## src/rtl/dsocm_bram_port_arbiter_if.sv

```systemverilog
// rtl/dsocm_bram_port_arbiter_if.sv - requester and BRAM port bundle for the DSOCM BRAM port arbiter
interface dsocm_bram_port_arbiter_if #(
  parameter int C_PORT_DWIDTH = 32,
  parameter int C_PORT_AWIDTH = 32,
  parameter int C_NUM_WE      = 4
);
  // requester M0
  logic                     m0_req;
  logic                     m0_lock;
  logic [C_NUM_WE-1:0]      m0_we;
  logic [C_PORT_AWIDTH-1:0] m0_addr;
  logic [C_PORT_DWIDTH-1:0] m0_wrdata;
  logic                     m0_ack;
  logic [C_PORT_DWIDTH-1:0] m0_rddata;
  logic                     m0_rdvalid;
  // requester M1
  logic                     m1_req;
  logic                     m1_lock;
  logic [C_NUM_WE-1:0]      m1_we;
  logic [C_PORT_AWIDTH-1:0] m1_addr;
  logic [C_PORT_DWIDTH-1:0] m1_wrdata;
  logic                     m1_ack;
  logic [C_PORT_DWIDTH-1:0] m1_rddata;
  logic                     m1_rdvalid;
  // shared BRAM port
  logic                     bram_clk;
  logic                     bram_rst;
  logic                     bram_en;
  logic [C_NUM_WE-1:0]      bram_wen;
  logic [C_PORT_AWIDTH-1:0] bram_addr;
  logic [C_PORT_DWIDTH-1:0] bram_dout;
  logic [C_PORT_DWIDTH-1:0] bram_din;

  // requesters and the BRAM itself
  modport master (
    output m0_req, m0_lock, m0_we, m0_addr, m0_wrdata,
    input  m0_ack, m0_rddata, m0_rdvalid,
    output m1_req, m1_lock, m1_we, m1_addr, m1_wrdata,
    input  m1_ack, m1_rddata, m1_rdvalid,
    input  bram_clk, bram_rst, bram_en, bram_wen, bram_addr, bram_dout,
    output bram_din
  );

  // the arbiter
  modport slave (
    input  m0_req, m0_lock, m0_we, m0_addr, m0_wrdata,
    output m0_ack, m0_rddata, m0_rdvalid,
    input  m1_req, m1_lock, m1_we, m1_addr, m1_wrdata,
    output m1_ack, m1_rddata, m1_rdvalid,
    output bram_clk, bram_rst, bram_en, bram_wen, bram_addr, bram_dout,
    input  bram_din
  );
endinterface

```

## src/rtl/dsocm_bram_port_arbiter.sv

```systemverilog
// rtl/dsocm_bram_port_arbiter.sv - round-robin arbiter with lock and watchdog sharing one DSOCM BRAM port
module dsocm_bram_port_arbiter #(
  parameter int C_PORT_DWIDTH = 32,
  parameter int C_PORT_AWIDTH = 32,
  parameter int C_NUM_WE      = 4,
  parameter int C_LOCK_MAX    = 16
) (
  input logic i_clk,
  input logic i_rst_n,
  dsocm_bram_port_arbiter_if.slave bus
);
  localparam int CW = $clog2(C_LOCK_MAX + 1);
  localparam logic [CW-1:0] LP_CNT_ONE   = CW'(1);
  localparam logic [CW-1:0] LP_CNT_FORCE = CW'(C_LOCK_MAX - 1);
  // a single-grant lock budget means a lock can never actually be held
  localparam logic LP_CAN_LOCK = (C_LOCK_MAX > 1);

  typedef enum logic [1:0] {S_IDLE, S_LOCK0, S_LOCK1} state_t;

  state_t                   r_state;
  logic                     r_rr;        // 0 favours M0, 1 favours M1
  logic [CW-1:0]            r_cnt;
  logic                     r_bram_en;
  logic [C_NUM_WE-1:0]      r_bram_wen;
  logic [C_PORT_AWIDTH-1:0] r_bram_addr;
  logic [C_PORT_DWIDTH-1:0] r_bram_dout;
  logic                     r_t1_rd;     // read issued to BRAM this cycle
  logic                     r_t1_own;    // owner of that read (1 = M1)
  logic                     r_m0_rdvalid;
  logic                     r_m1_rdvalid;

  logic                     w_grant0;
  logic                     w_grant1;
  logic                     w_any;
  logic                     w_gnt_lock;
  logic                     w_forced;
  logic [C_NUM_WE-1:0]      w_we;

  // pick at most one winner; a locked state only ever serves its owner
  always_comb begin
    w_grant0 = 1'b0;
    w_grant1 = 1'b0;
    case (r_state)
      S_IDLE: begin
        if (bus.m0_req && bus.m1_req) begin
          w_grant0 = !r_rr;
          w_grant1 = r_rr;
        end else begin
          w_grant0 = bus.m0_req;
          w_grant1 = bus.m1_req;
        end
      end
      S_LOCK0: w_grant0 = bus.m0_req;
      S_LOCK1: w_grant1 = bus.m1_req;
      default: ;
    endcase
  end

  assign w_any      = w_grant0 | w_grant1;
  assign w_gnt_lock = w_grant1 ? bus.m1_lock : bus.m0_lock;
  assign w_we       = w_grant1 ? bus.m1_we : bus.m0_we;
  // this grant is the last one the lock budget allows
  assign w_forced   = (r_cnt >= LP_CNT_FORCE);

  // ownership FSM: round-robin pointer, lock tracking and watchdog release
  always_ff @(posedge i_clk or negedge i_rst_n) begin
    if (!i_rst_n) begin
      r_state <= S_IDLE;
      r_rr    <= 1'b0;
      r_cnt   <= '0;
    end else begin
      case (r_state)
        S_IDLE: begin
          if (w_any) begin
            r_rr <= w_grant0;
            if (w_gnt_lock && LP_CAN_LOCK) begin
              r_state <= w_grant0 ? S_LOCK0 : S_LOCK1;
              r_cnt   <= LP_CNT_ONE;
            end
          end
        end
        S_LOCK0: begin
          if ((w_grant0 && (!bus.m0_lock || w_forced)) || (!bus.m0_req && !bus.m0_lock)) begin
            r_state <= S_IDLE;
            r_cnt   <= '0;
            r_rr    <= 1'b1;
          end else if (w_grant0) begin
            r_cnt <= r_cnt + LP_CNT_ONE;
          end
        end
        S_LOCK1: begin
          if ((w_grant1 && (!bus.m1_lock || w_forced)) || (!bus.m1_req && !bus.m1_lock)) begin
            r_state <= S_IDLE;
            r_cnt   <= '0;
            r_rr    <= 1'b0;
          end else if (w_grant1) begin
            r_cnt <= r_cnt + LP_CNT_ONE;
          end
        end
        default: begin
          r_state <= S_IDLE;
          r_cnt   <= '0;
        end
      endcase
    end
  end

  // BRAM port registers and the owner/read tag pipeline for the valid strobes
  always_ff @(posedge i_clk or negedge i_rst_n) begin
    if (!i_rst_n) begin
      r_bram_en    <= 1'b0;
      r_bram_wen   <= '0;
      r_bram_addr  <= '0;
      r_bram_dout  <= '0;
      r_t1_rd      <= 1'b0;
      r_t1_own     <= 1'b0;
      r_m0_rdvalid <= 1'b0;
      r_m1_rdvalid <= 1'b0;
    end else begin
      r_bram_en    <= w_any;
      r_bram_wen   <= w_any ? w_we : '0;
      if (w_any) begin
        r_bram_addr <= w_grant1 ? bus.m1_addr : bus.m0_addr;
        r_bram_dout <= w_grant1 ? bus.m1_wrdata : bus.m0_wrdata;
      end
      r_t1_rd      <= w_any && (w_we == '0);
      r_t1_own     <= w_grant1;
      r_m0_rdvalid <= r_t1_rd && !r_t1_own;
      r_m1_rdvalid <= r_t1_rd && r_t1_own;
    end
  end

  assign bus.m0_ack     = w_grant0;
  assign bus.m1_ack     = w_grant1;
  assign bus.m0_rddata  = bus.bram_din;
  assign bus.m1_rddata  = bus.bram_din;
  assign bus.m0_rdvalid = r_m0_rdvalid;
  assign bus.m1_rdvalid = r_m1_rdvalid;
  assign bus.bram_clk   = i_clk;
  assign bus.bram_rst   = 1'b0;
  assign bus.bram_en    = r_bram_en;
  assign bus.bram_wen   = r_bram_wen;
  assign bus.bram_addr  = r_bram_addr;
  assign bus.bram_dout  = r_bram_dout;
endmodule

```

## src/flat_wrapper.sv

```systemverilog
// flat-port wrapper written by rule: the top's interface ports become plain ports
module dsocm_bram_port_arbiter_flat 
#(
  parameter int C_PORT_DWIDTH = 32,
  parameter int C_PORT_AWIDTH = 32,
  parameter int C_NUM_WE      = 4,
  parameter int C_LOCK_MAX    = 16
)
  (i_clk, i_rst_n, bus_m0_req, bus_m0_lock, bus_m0_we, bus_m0_addr, bus_m0_wrdata, bus_m0_ack, bus_m0_rddata, bus_m0_rdvalid, bus_m1_req, bus_m1_lock, bus_m1_we, bus_m1_addr, bus_m1_wrdata, bus_m1_ack, bus_m1_rddata, bus_m1_rdvalid, bus_bram_clk, bus_bram_rst, bus_bram_en, bus_bram_wen, bus_bram_addr, bus_bram_dout, bus_bram_din);
  dsocm_bram_port_arbiter_if #(.C_PORT_DWIDTH(C_PORT_DWIDTH), .C_PORT_AWIDTH(C_PORT_AWIDTH), .C_NUM_WE(C_NUM_WE)) bus_i ();
  input logic i_clk;
  input logic i_rst_n;
  input wire logic [$bits(bus_i.m0_req)-1:0] bus_m0_req;
  input wire logic [$bits(bus_i.m0_lock)-1:0] bus_m0_lock;
  input wire logic [$bits(bus_i.m0_we)-1:0] bus_m0_we;
  input wire logic [$bits(bus_i.m0_addr)-1:0] bus_m0_addr;
  input wire logic [$bits(bus_i.m0_wrdata)-1:0] bus_m0_wrdata;
  output wire logic [$bits(bus_i.m0_ack)-1:0] bus_m0_ack;
  output wire logic [$bits(bus_i.m0_rddata)-1:0] bus_m0_rddata;
  output wire logic [$bits(bus_i.m0_rdvalid)-1:0] bus_m0_rdvalid;
  input wire logic [$bits(bus_i.m1_req)-1:0] bus_m1_req;
  input wire logic [$bits(bus_i.m1_lock)-1:0] bus_m1_lock;
  input wire logic [$bits(bus_i.m1_we)-1:0] bus_m1_we;
  input wire logic [$bits(bus_i.m1_addr)-1:0] bus_m1_addr;
  input wire logic [$bits(bus_i.m1_wrdata)-1:0] bus_m1_wrdata;
  output wire logic [$bits(bus_i.m1_ack)-1:0] bus_m1_ack;
  output wire logic [$bits(bus_i.m1_rddata)-1:0] bus_m1_rddata;
  output wire logic [$bits(bus_i.m1_rdvalid)-1:0] bus_m1_rdvalid;
  output wire logic [$bits(bus_i.bram_clk)-1:0] bus_bram_clk;
  output wire logic [$bits(bus_i.bram_rst)-1:0] bus_bram_rst;
  output wire logic [$bits(bus_i.bram_en)-1:0] bus_bram_en;
  output wire logic [$bits(bus_i.bram_wen)-1:0] bus_bram_wen;
  output wire logic [$bits(bus_i.bram_addr)-1:0] bus_bram_addr;
  output wire logic [$bits(bus_i.bram_dout)-1:0] bus_bram_dout;
  input wire logic [$bits(bus_i.bram_din)-1:0] bus_bram_din;
  assign bus_i.m0_req = bus_m0_req;
  assign bus_i.m0_lock = bus_m0_lock;
  assign bus_i.m0_we = bus_m0_we;
  assign bus_i.m0_addr = bus_m0_addr;
  assign bus_i.m0_wrdata = bus_m0_wrdata;
  assign bus_m0_ack = bus_i.m0_ack;
  assign bus_m0_rddata = bus_i.m0_rddata;
  assign bus_m0_rdvalid = bus_i.m0_rdvalid;
  assign bus_i.m1_req = bus_m1_req;
  assign bus_i.m1_lock = bus_m1_lock;
  assign bus_i.m1_we = bus_m1_we;
  assign bus_i.m1_addr = bus_m1_addr;
  assign bus_i.m1_wrdata = bus_m1_wrdata;
  assign bus_m1_ack = bus_i.m1_ack;
  assign bus_m1_rddata = bus_i.m1_rddata;
  assign bus_m1_rdvalid = bus_i.m1_rdvalid;
  assign bus_bram_clk = bus_i.bram_clk;
  assign bus_bram_rst = bus_i.bram_rst;
  assign bus_bram_en = bus_i.bram_en;
  assign bus_bram_wen = bus_i.bram_wen;
  assign bus_bram_addr = bus_i.bram_addr;
  assign bus_bram_dout = bus_i.bram_dout;
  assign bus_i.bram_din = bus_bram_din;
  dsocm_bram_port_arbiter #(.C_PORT_DWIDTH(C_PORT_DWIDTH), .C_PORT_AWIDTH(C_PORT_AWIDTH), .C_NUM_WE(C_NUM_WE), .C_LOCK_MAX(C_LOCK_MAX)) u_core (.i_clk(i_clk), .i_rst_n(i_rst_n), .bus(bus_i));
endmodule
```

## config.mk

```make
export PLATFORM = asap7
export DESIGN_NAME = dsocm_bram_port_arbiter_flat
export DESIGN_NICKNAME = d
export VERILOG_FILES = /design/src/rtl/dsocm_bram_port_arbiter_if.sv /design/src/rtl/dsocm_bram_port_arbiter.sv /design/src/flat_wrapper.sv
export SDC_FILE = /design/constraint.sdc
export NUM_CORES = 1
export LEC_CHECK = 0
export ABC_AREA = 1
export ABC_CLOCK_PERIOD_IN_PS = 551
export BUFFER_PORTS_ARGS = -buffer_cell BUFx4_ASAP7_75t_R
export CAP_MARGIN = 25
export CORE_ASPECT_RATIO = 2
export CORE_MARGIN = 1
export CORE_UTILIZATION = 47
export CORNER = WC
export DETAILED_ROUTE_END_ITERATION = 7
export GPL_ROUTABILITY_DRIVEN = 0
export GPL_TIMING_DRIVEN = 0
export PLACE_DENSITY_LB_ADDON = 0.1
export SETUP_SLACK_MARGIN = 10.0
export SYNTH_ARGS = -nofsm -noshare
export SYNTH_HDL_FRONTEND = slang
export SYNTH_SLANG_ARGS = --single-unit
```

## constraint.sdc

```tcl
# times in ps, capacitances in fF
create_clock -name i_clk -period 551 [get_ports i_clk]
set_input_delay 82.65 -clock i_clk [delete_from_list [all_inputs] [get_ports i_clk]]
set_output_delay 82.65 -clock i_clk [all_outputs]
set_load 2 [all_outputs]
```

==> impl_metrics.yaml, run 1 <==
run_status:
  run_status: "complete, no violations"
synth:
  synth.largest_area_cell: "DFFASRHQNx1"
  synthTopCellsByArea: "DFFASRHQNx1, BUFx2, AO32x1"
  post-synth-top-count-cell: "BUFx2"
  synth.top_cell.area_share: 0.413
  synth.distinct_cells: 25
  synth-seq-cells: 81
  synthCells: 607
  ys_seq_area_frac: 0.413
  syn-cell-area_um2: 74.3
  synth-async-reset-ratio: 1.00
  ys.flop_type: "DFFASRHQNx1"
  yosysWarnings: 1
  syn_area_per_cell_um2: 0.122
  synth.top_cells.by_count: "BUFx2, INVx1, DFFASRHQNx1, AO21x1"
drt:
  ant_nets: 0
  first_pass_iters: 4
  via_per_inst: 5.81
  wire_per_inst_um: 1.86
  vias: 6545
  totalWireLength_um: 2090
  drtIter0Drc: 104
  drc: 0
power:
  p_leak_nw: 1220
  p_per_area_nw_per_um2: 7430
  worst_ir_drop_vdd_mv: 2.31
worst_setup_path:
  worst_ep_arrival_time_ps: 435
  critical_path_class: "flop to primary output"
  cp.required_ps: 468
  r2r_start: "u_core.r_state[0]"
  worstRegToRegCells: 11
  crit-reg2reg-capture: "u_core.r_state[1]"
  crit_path_end_kind: "primary output"
  crit_fanout: 11
  r2r_slack_ps: 67
  startpoint_type: "flop"
floorplanning:
  initial_core_util: 0.478
  die_h_um: 19.8
  ios: 313
  coreArea_um2: 155
  die_area_um2: 215
  row_count: 65
  die_w_um: 10.9
layout:
  fin_nets: 1165
  final_area_um2: 114
  n_antenna_cell: 0
  layout-drive-gt1-share: 0.565
  syn2layout_area_growth_pct: 53.3
timing:
  slew_headroom: 0.705
  maxSlewViolCount: 0
  finalCriticalPeriod_ps: 518
  finalSetupTns_ps: 0
  tightest_slew_ps: 94.2
  rsz0062_at_grt: "false"
  period_share: 0.939
  finalHoldViolCount: 0
  setup_viol: 0
  fmax_ghz: 1.93
  fin_skew_ps: 6.51
placed_design:
  hpwl_um: 1680
  numPortBuffers: 279
  dpl-instance-area_um2: 110
global_route:
  grt_usage: 0.119
  grt-ovfl-total: 0
  grt_max_degree: 82
  grt_pass1_wl_um: 3200
  first_global_vias: 6558
cts:
  clk_latency_ps: 128
  cts_tree: "done"
  clkTransAtPathRegs_ps: 41
min_path:
  min_path_cells: 3
  min_from: "bus_m0_req"
  min_to: "u_core.bus.bram_en"
  min_path_type: "primary input to flop"
run:
  maxCapViolCount: 0
[worst max path at each step]
| stage | endpoint | cells past startpoint | from | slack (ps) |
|---|---|---|---|---|
| global route | bus_m1_ack | 6 | u_core.r_state[1] | 11 |
| finish | bus_m1_ack | 6 | u_core.r_state[0] | 33 |
| CTS | bus_m1_ack | 6 | u_core.r_state[1] | 10 |
| global placement | u_core.r_cnt[2] | 10 | bus_m0_req | 78 |
| detailed placement | u_core.r_cnt[2] | 10 | u_core.r_state[1] | 76 |
| floorplan | u_core.r_cnt[2] | 10 | u_core.r_state[0] | 132 |
[critical path, cell delays in order, from the launching register on]
cell and delay, ps:
DFFASRHQNx1 100, BUFx6f 37, AND2x4 30, OAI21x1 15, INVx2 34, BUFx6f 42, BUFx4 46
[cell families after synthesis]
logic type | synth area share
AND/OR/NAND/NOR | 0.154
other | 0.00118
buffers and inverters | 0.219
XOR/XNOR | 0.00648
flip-flops | 0.413
AO/OA/AOI/OAI | 0.206
[placed cells by master (no fill, tap or decap)]
cell type,count
AND2x2,10
AND2x4,1
AND3x1,2
AO21x1,68
AO32x1,64
AOI21x1,5
BUFx10,2
BUFx16f,2
BUFx2,167
BUFx3,4
BUFx4,291
BUFx6f,5
CKINVDCx6p67,1
DFFASRHQNx1,81
INVx1,82
INVx2,3
INVx4,1
INVx5,2
INVx6,1
NAND2x1,17
NAND2x2,4
NAND3x1,4
NAND3x2,1
NOR2x1,16
NOR3x1,2
OA211x2,1
OAI21x1,10
OR2x2,64
TIEHIx1,81
TIELOx1,1
XOR2x2,3
[power by group]
| part | switching (mW) | total (mW) | internal [mW] |
|---|---|---|---|
| logic | 0.227 | 0.505 | 0.277 |
| clock network | 0.0567 | 0.108 | 0.0515 |
| registers | 0.0185 | 0.232 | 0.214 |
[flip-flops by register name (all words and copies together) (netlist names)]
register               cells
u_core.bus.bram_addr      32
u_core.bus.bram_dout      32
u_core.r_cnt               5
u_core.bus.bram_wen        4
u_core.r_state             2
u_core.bus.bram_en         1
u_core.bus.m0_rdvalid      1
u_core.bus.m1_rdvalid      1
u_core.r_rr                1
u_core.r_t1_own            1
u_core.r_t1_rd             1
[per-layer routing]
metal  track usage  share of wire  routed length (µm)  vias up
M1               -              -                   -     2541
M2           0.203           0.29                 596     3278
M3           0.245           0.48                1010      502
M4          0.0514           0.11                 229      224
M5          0.0853           0.12                 255        0
M6               0              0                   0        0
M7               0              0                   0        -
[what timing repair did]
item / 4_1_cts / 5_1_grt
gates resized for setup: 4 / 2
setup buffers: 4 / 0
endpoints found under the setup margin: 2 / 1
pin swaps: 2 / 0
endpoints found under the hold margin: 4 / 11
cloned: 0 / 0
hold buffers: 3 / 3
[per-stage QoR]
stage | power (mW) | instances | setup WS [ps] | hold slack (ps) | util
final | 0.846 | 1126 | 33.5 | 8.41 | 0.733
after global routing | 0.879 | 1126 | 11.4 | 3.56 | 0.733
after CTS | 0.849 | 1121 | 10.3 | 3.29 | 0.727
after detailed placement | 0.744 | 1096 | 75.9 | 81.9 | 0.708
after global placement | 0.741 | 1096 | 78.0 | 81.5 | 0.708
after floorplan | 0.573 | 687 | 132 | 54.4 | -
[cell type report]
cell class              count  area, µm²
fillers                   885       41.5
repair buffers            290       29.7
multi-input cells         272       27.3
well taps                 130       3.79
tie cells                  82       3.59
clock buffers              15       1.74
plain buffers             166       12.5
flip-flops and latches     81       30.7
clock inverters             5      0.758
inverters                  85       3.76
No activity file was read; power rests on OpenSTA's default activity.
==> run 2: changes to the inputs <==
ABC_AREA = 0   (was 1)
CORE_UTILIZATION = 44   (was 47)
==> run 2 against run 1 <==
  * Clock-buffer cell count is 1 higher
  * First-iteration DRC count is 42% higher
  * Sequential share of layout area is 4.0 points higher
  * Routed wire length is 9.6% lower
  * Fmax is 0.85% lower
  * Power is 9.8% lower
  * Global-route usage is 0.17 points lower
  * Area after synthesis is 20% lower
  * Non-clock buffer count is 68 lower
  * Critical path type unchanged
  * Critical endpoint unchanged
  * Highest routed layer unchanged
==> impl_metrics.yaml, run 2 <==
run_status:
  run_status: "complete, no violations"
timing:
  period_share: 0.947
  tightest_slew_ps: 128
  rsz0062_at_grt: "false"
  fin_skew_ps: 5.70
  finalCriticalPeriod_ps: 522
  fmax_ghz: 1.92
  finalSetupTns_ps: 0
  finalHoldViolCount: 0
  slew_headroom: 0.601
  setup_viol: 0
  maxSlewViolCount: 0
worst_setup_path:
  crit_fanout: 17
  critical_path_class: "flop to primary output"
  path_cells: "BUFx6f -> AND3x1 -> OR2x2 -> INVx3 -> BUFx4"
  cp.required_ps: 468
  worst_ep_arrival_time_ps: 439
  slowest_stage: "DFFASRHQNx1"
  crit_path_end_kind: "primary output"
  critical-path-max-stage-delay_ps: 99
  startpoint_type: "flop"
synth:
  synthTopCellsByArea: "DFFASRHQNx1, AO222x2, BUFx2"
  synth-async-reset-ratio: 1.00
  synthCells: 391
  syn-cell-area_um2: 59.8
  ys.flop_type: "DFFASRHQNx1"
  synth.largest_area_cell: "DFFASRHQNx1"
  synth.distinct_cells: 31
  ys_seq_area_frac: 0.514
  syn_area_per_cell_um2: 0.153
  yosysWarnings: 1
  synth-seq-cells: 81
  synth.top_cells.by_count: "BUFx2, DFFASRHQNx1, INVx1, AO222x2, AND2x2"
  synth.top_cell.area_share: 0.514
  post-synth-top-count-cell: "BUFx2"
drt:
  drtIter0Drc: 148
  wl_m4_um: 250
  wl_m2_um: 480
  m3_length_um: 941
  drc: 0
  wire_per_inst_um: 2.08
  vias: 5594
  first_pass_iters: 4
  totalWireLength_um: 1890
  via_per_inst: 6.16
  ant_nets: 0
power:
  p_total_uw: 763
  p_leak_nw: 1060
  p_per_area_nw_per_um2: 7710
  worst_ir_drop_vdd_mv: 2.47
global_route:
  first_global_vias: 5498
  grt_max_degree: 82
  grt_pass1_wl_um: 2740
  grt_usage: 0.117
  grt-ovfl-total: 0
cts:
  cts_tree: "done"
  clkTransAtPathRegs_ps: 40
  post-cts-setup-buffers: 0
  clk_latency_ps: 123
layout:
  n_antenna_cell: 0
  fillers: 680
  postLayoutCoreUtil: 0.745
  final_cell_mix: "BUFx4, BUFx2, DFFASRHQNx1, TIEHIx1, INVx1"
  fin_nets: 957
  final_common_cell: "BUFx4"
  layout-drive-gt1-share: 0.635
  syn2layout_area_growth_pct: 65.6
floorplanning:
  die_h_um: 18.5
  row_count: 60
  die_w_um: 10.2
  coreArea_um2: 133
  initial_core_util: 0.450
  die_area_um2: 189
  ios: 313
min_path:
  min_path_type: "primary input to async pin"
placed_design:
  numPortBuffers: 279
  hpwl_um: 1570
run:
  maxCapViolCount: 0
==> run 2: cell types whose count changed in the layout (fill, tap and decap cells not counted), moves of 14 or more <==
cell     previous run  this run
AO222x2             0        64
AO32x1             64         0
AO21x1             68         6
OR2x2              64         2
BUFx2             167       106
NAND2x1            17         3
==> run 2: area by class of cell <==
type | instances | area, µm² | area share
sequential | 81 | 30.7 | 0.310
timing repair buffer | 299 | 30.4 | 0.307
multi-input combinational | 134 | 18.4 | 0.186
buffer | 89 | 6.79 | 0.0686
inverter | 83 | 3.72 | 0.0375
tie | 82 | 3.59 | 0.0362
tap | 120 | 3.50 | 0.0353
clock buffer | 16 | 1.55 | 0.0156
clock inverter | 4 | 0.350 | 0.00353
==> run 2: worst paths after layout <==
path / slack (ps) / start / cells after the start / endpoint
max in group asynchronous: 464 / i_rst_n / 4 / u_core.bus.bram_dout[23]
min: 4 / i_rst_n / 3 / u_core.bus.bram_addr[10]
min in group i_clk: 5 / bus_m0_we[2] / 3 / u_core.r_t1_rd
max: 29 / u_core.r_state[1] / 5 / bus_m1_ack
min reg2reg: 75 / u_core.r_t1_own / 1 / u_core.bus.m1_rdvalid
max reg2reg: 101 / u_core.r_state[1] / 7 / u_core.r_t1_rd
==> run 2: report_power, final <==
group,internal (mW),total (mW),switching [mW]
Combinational,0.233,0.428,0.193
Clock,0.0415,0.0917,0.0501
Sequential,0.222,0.244,0.0215
Total,0.497,0.763,0.265
==> run 2: timing repair <==
item / CTS / global route
setup endpoints to repair: 2 / 1
resized for setup: 2 / 2
hold buffers: 0 / 19
cloned: 0 / 0
endpoints found under the hold margin: 0 / 34
==> run 2: layer usage <==
metal / up-vias / part of all wire / GRT usage
M7: - / 0 / 0
M6: 0 / 0 / 0
M5: 0 / 0.12 / 0.0835
M4: 202 / 0.13 / 0.0525
M3: 527 / 0.50 / 0.244
M2: 2842 / 0.25 / 0.197
M1: 2023 / - / -
==> run 2: critical path: cells and delay by family (launching register included) <==
family                 cells  cell delay [ps]
buffers and inverters      3              137
flip-flops                 1               99
AND/OR/NAND/NOR            2               77
==> run 2: cell families after synthesis <==
| family | share of synthesized area |
|---|---|
| simple gates | 0.0798 |
| buf+inv | 0.177 |
| compound gates | 0.228 |
| flops | 0.514 |
| other cells | 0.00146 |
==> run 2: through the flow <==
step	cell area, µm²	instances	hold WS (ps)	setup slack [ps]
final	99.0	908	4.20	29.0
after global routing	99.0	908	-0.120	10.5
after CTS	96.9	887	2.76	7.86
after detailed placement	95.3	870	79.3	99.1
after global placement	95.3	870	77.1	101
after floorplan	63.3	471	54.4	140
==> run 3: changes to the inputs <==
CELL_PAD_IN_SITES_DETAIL_PLACEMENT = 1   (was default)
CELL_PAD_IN_SITES_GLOBAL_PLACEMENT = 1   (was default)
CORE_UTILIZATION = 33   (was 44)
==> run 3 against run 2 <==
  * Final area up 6.3%
  * Fmax grew 0.30%
  * Clock skew up 0.12 ps
  * First-iteration DRC count is 11% lower
  * Register-to-register slack got worse by 26 ps
  * Routed wire length increased by 11%
  * Die area grew 28%
  * Via count increased by 5.9%
  * Sequential share of layout area shrank 1.8 points
  * Non-clock buffer count grew 69
  * Flip-flop and latch count unchanged
==> impl_metrics.yaml, run 3 (same netlist as run 2, synthesis figures left out) <==
power:
  worst_ir_drop_vdd_mv: 2.25
  p_leak_nw: 1140
  p_total_uw: 814
  p_per_area_nw_per_um2: 7740
floorplanning:
  coreArea_um2: 179
  row_count: 70
  die_w_um: 11.5
  ios: 313
  initial_core_util: 0.335
  die_area_um2: 242
  die_h_um: 21.0
timing:
  period_share: 0.944
  tightest_slew_ps: 96.6
  rsz0062_at_grt: "false"
  setup_viol: 0
  fmax_ghz: 1.92
  finalHoldViolCount: 0
  slew_headroom: 0.698
  layout_setup_ws_ps: 30.6
  finalSetupTns_ps: 0
  finalCriticalPeriod_ps: 520
  maxSlewViolCount: 0
  fin_skew_ps: 5.82
drt:
  via_per_inst: 5.94
  vias: 5922
  drtIter0Drc: 132
  first_pass_iters: 4
  totalWireLength_um: 2100
  ant_nets: 0
  wire_per_inst_um: 2.11
  drc: 0
worst_setup_path:
  crit-reg2reg-capture: "u_core.r_t1_rd"
  critPathTopFamily: "buffers and inverters"
  critical_path_class: "flop to primary output"
  path_buf_inv: 3
  worst_ep_arrival_time_ps: 438
  slowest_stage: "DFFASRHQNx1"
  crit_fanout: 17
  worstRegToRegCells: 8
  crit_path_end_kind: "primary output"
  r2r_slack_ps: 75
  critical-path-max-stage-delay_ps: 92
  cp.required_ps: 468
  path_cells: "BUFx6f -> AND3x1 -> OR2x2 -> INVx4 -> BUFx4"
  startpoint_type: "flop"
  r2r_start: "u_core.r_state[1]"
cts:
  cts_tree: "done"
  clk_latency_ps: 125
  clkTransAtPathRegs_ps: 37
run:
  maxCapViolCount: 0
layout:
  layout-drive-gt1-share: 0.664
  fillers: 1338
  multi_input_area_um2: 18.4
  final_cell_mix: "BUFx4, BUFx2, DFFASRHQNx1, TIEHIx1, INVx1"
  seq_area_um2: 30.7
  final_area_um2: 105
  fin_nets: 1026
  n_antenna_cell: 0
  final_common_cell: "BUFx4"
  syn2layout_area_growth_pct: 76.0
run_status:
  run_status: "complete, no violations"
placed_design:
  numPortBuffers: 279
  hpwl_um: 1560
  dp_slack_ps: 92.2
  dpl-instance-area_um2: 95.8
global_route:
  first_global_vias: 5519
  grt_usage: 0.0959
  grt-ovfl-total: 0
  grt_pass1_wl_um: 2890
  grt_max_degree: 82
min_path:
  min_path_type: "primary input to async pin"
[run 3: cell types whose count changed in the layout (fill, tap and decap cells not counted)]
cell | previous run | this run
BUFx10 | 0 | 3
INVx4 | 3 | 4
INVx3 | 2 | 0
BUFx8 | 0 | 2
INVx5 | 1 | 0
BUFx2 | 106 | 172
[run 3: worst reg2reg max path: stages (launching register included)]
cell	delay [ps]
DFFASRHQNx1	92
BUFx6f	37
AND3x1	43
OR2x2	49
INVx4	36
BUFx2	58
OR5x1	82
AOI21x1	20
BUFx2	30
[run 3: where the power goes]
part	total [mW]	internal [mW]	leakage, nW	switching (mW)
registers	0.244	0.222	186	0.0216
clock network	0.114	0.0632	44.6	0.0506
logic	0.457	0.254	914	0.202
[run 3: worst max-delay path by stage]
| stage | to | slack [ps] | startpoint | cells past startpoint |
|---|---|---|---|---|
| after floorplan | u_core.r_state[1] | 140 | u_core.r_state[1] | 9 |
| after global placement | bus_m0_ack | 94 | u_core.r_state[0] | 6 |
| after detailed placement | bus_m0_ack | 92 | u_core.r_state[0] | 6 |
| after global routing | bus_m1_ack | 10 | u_core.r_state[1] | 5 |
| after CTS | bus_m0_ack | 12 | u_core.r_state[0] | 5 |
| final | bus_m1_ack | 31 | u_core.r_state[1] | 5 |
[run 3: routing by layer]
layer | vias to the layer above | routed length, µm | global-route usage
M4 | 169 | 260 | 0.0588
M2 | 3106 | 699 | 0.194
M6 | 2 | 0 | 0
M5 | 2 | 179 | 0.0612
M1 | 2161 | - | -
M3 | 482 | 962 | 0.167
M7 | - | 0 | 0
[run 3: what timing repair did]
action                     in CTS  in global routing
gates resized for setup         3                  2
hold endpoints to repair        4                 67
hold buffers                    6                 82
setup endpoints to repair       2                  2
setup buffers                   0                  0
[run 3: through the flow]
stage	cells	hold slack [ps]	utilization
global placement	890	78.1	0.537
CTS	913	0.944	0.552
floorplan	471	54.4	-
detailed placement	890	80.1	0.537
finish	997	7.30	0.589
global route	997	-0.0144	0.589
[run 3: cell type report]
| type | count | share of cell area |
|---|---|---|
| Sequential cell | 81 | 0.292 |
| Timing Repair Buffer | 368 | 0.337 |
| Clock buffer | 18 | 0.0218 |
| Buffer | 89 | 0.0646 |
| Inverter | 83 | 0.0355 |
| Multi-Input combinational cell | 134 | 0.175 |
| Tap cell | 140 | 0.0388 |
| Tie cell | 82 | 0.0341 |
| Clock inverter | 2 | 0.00166 |
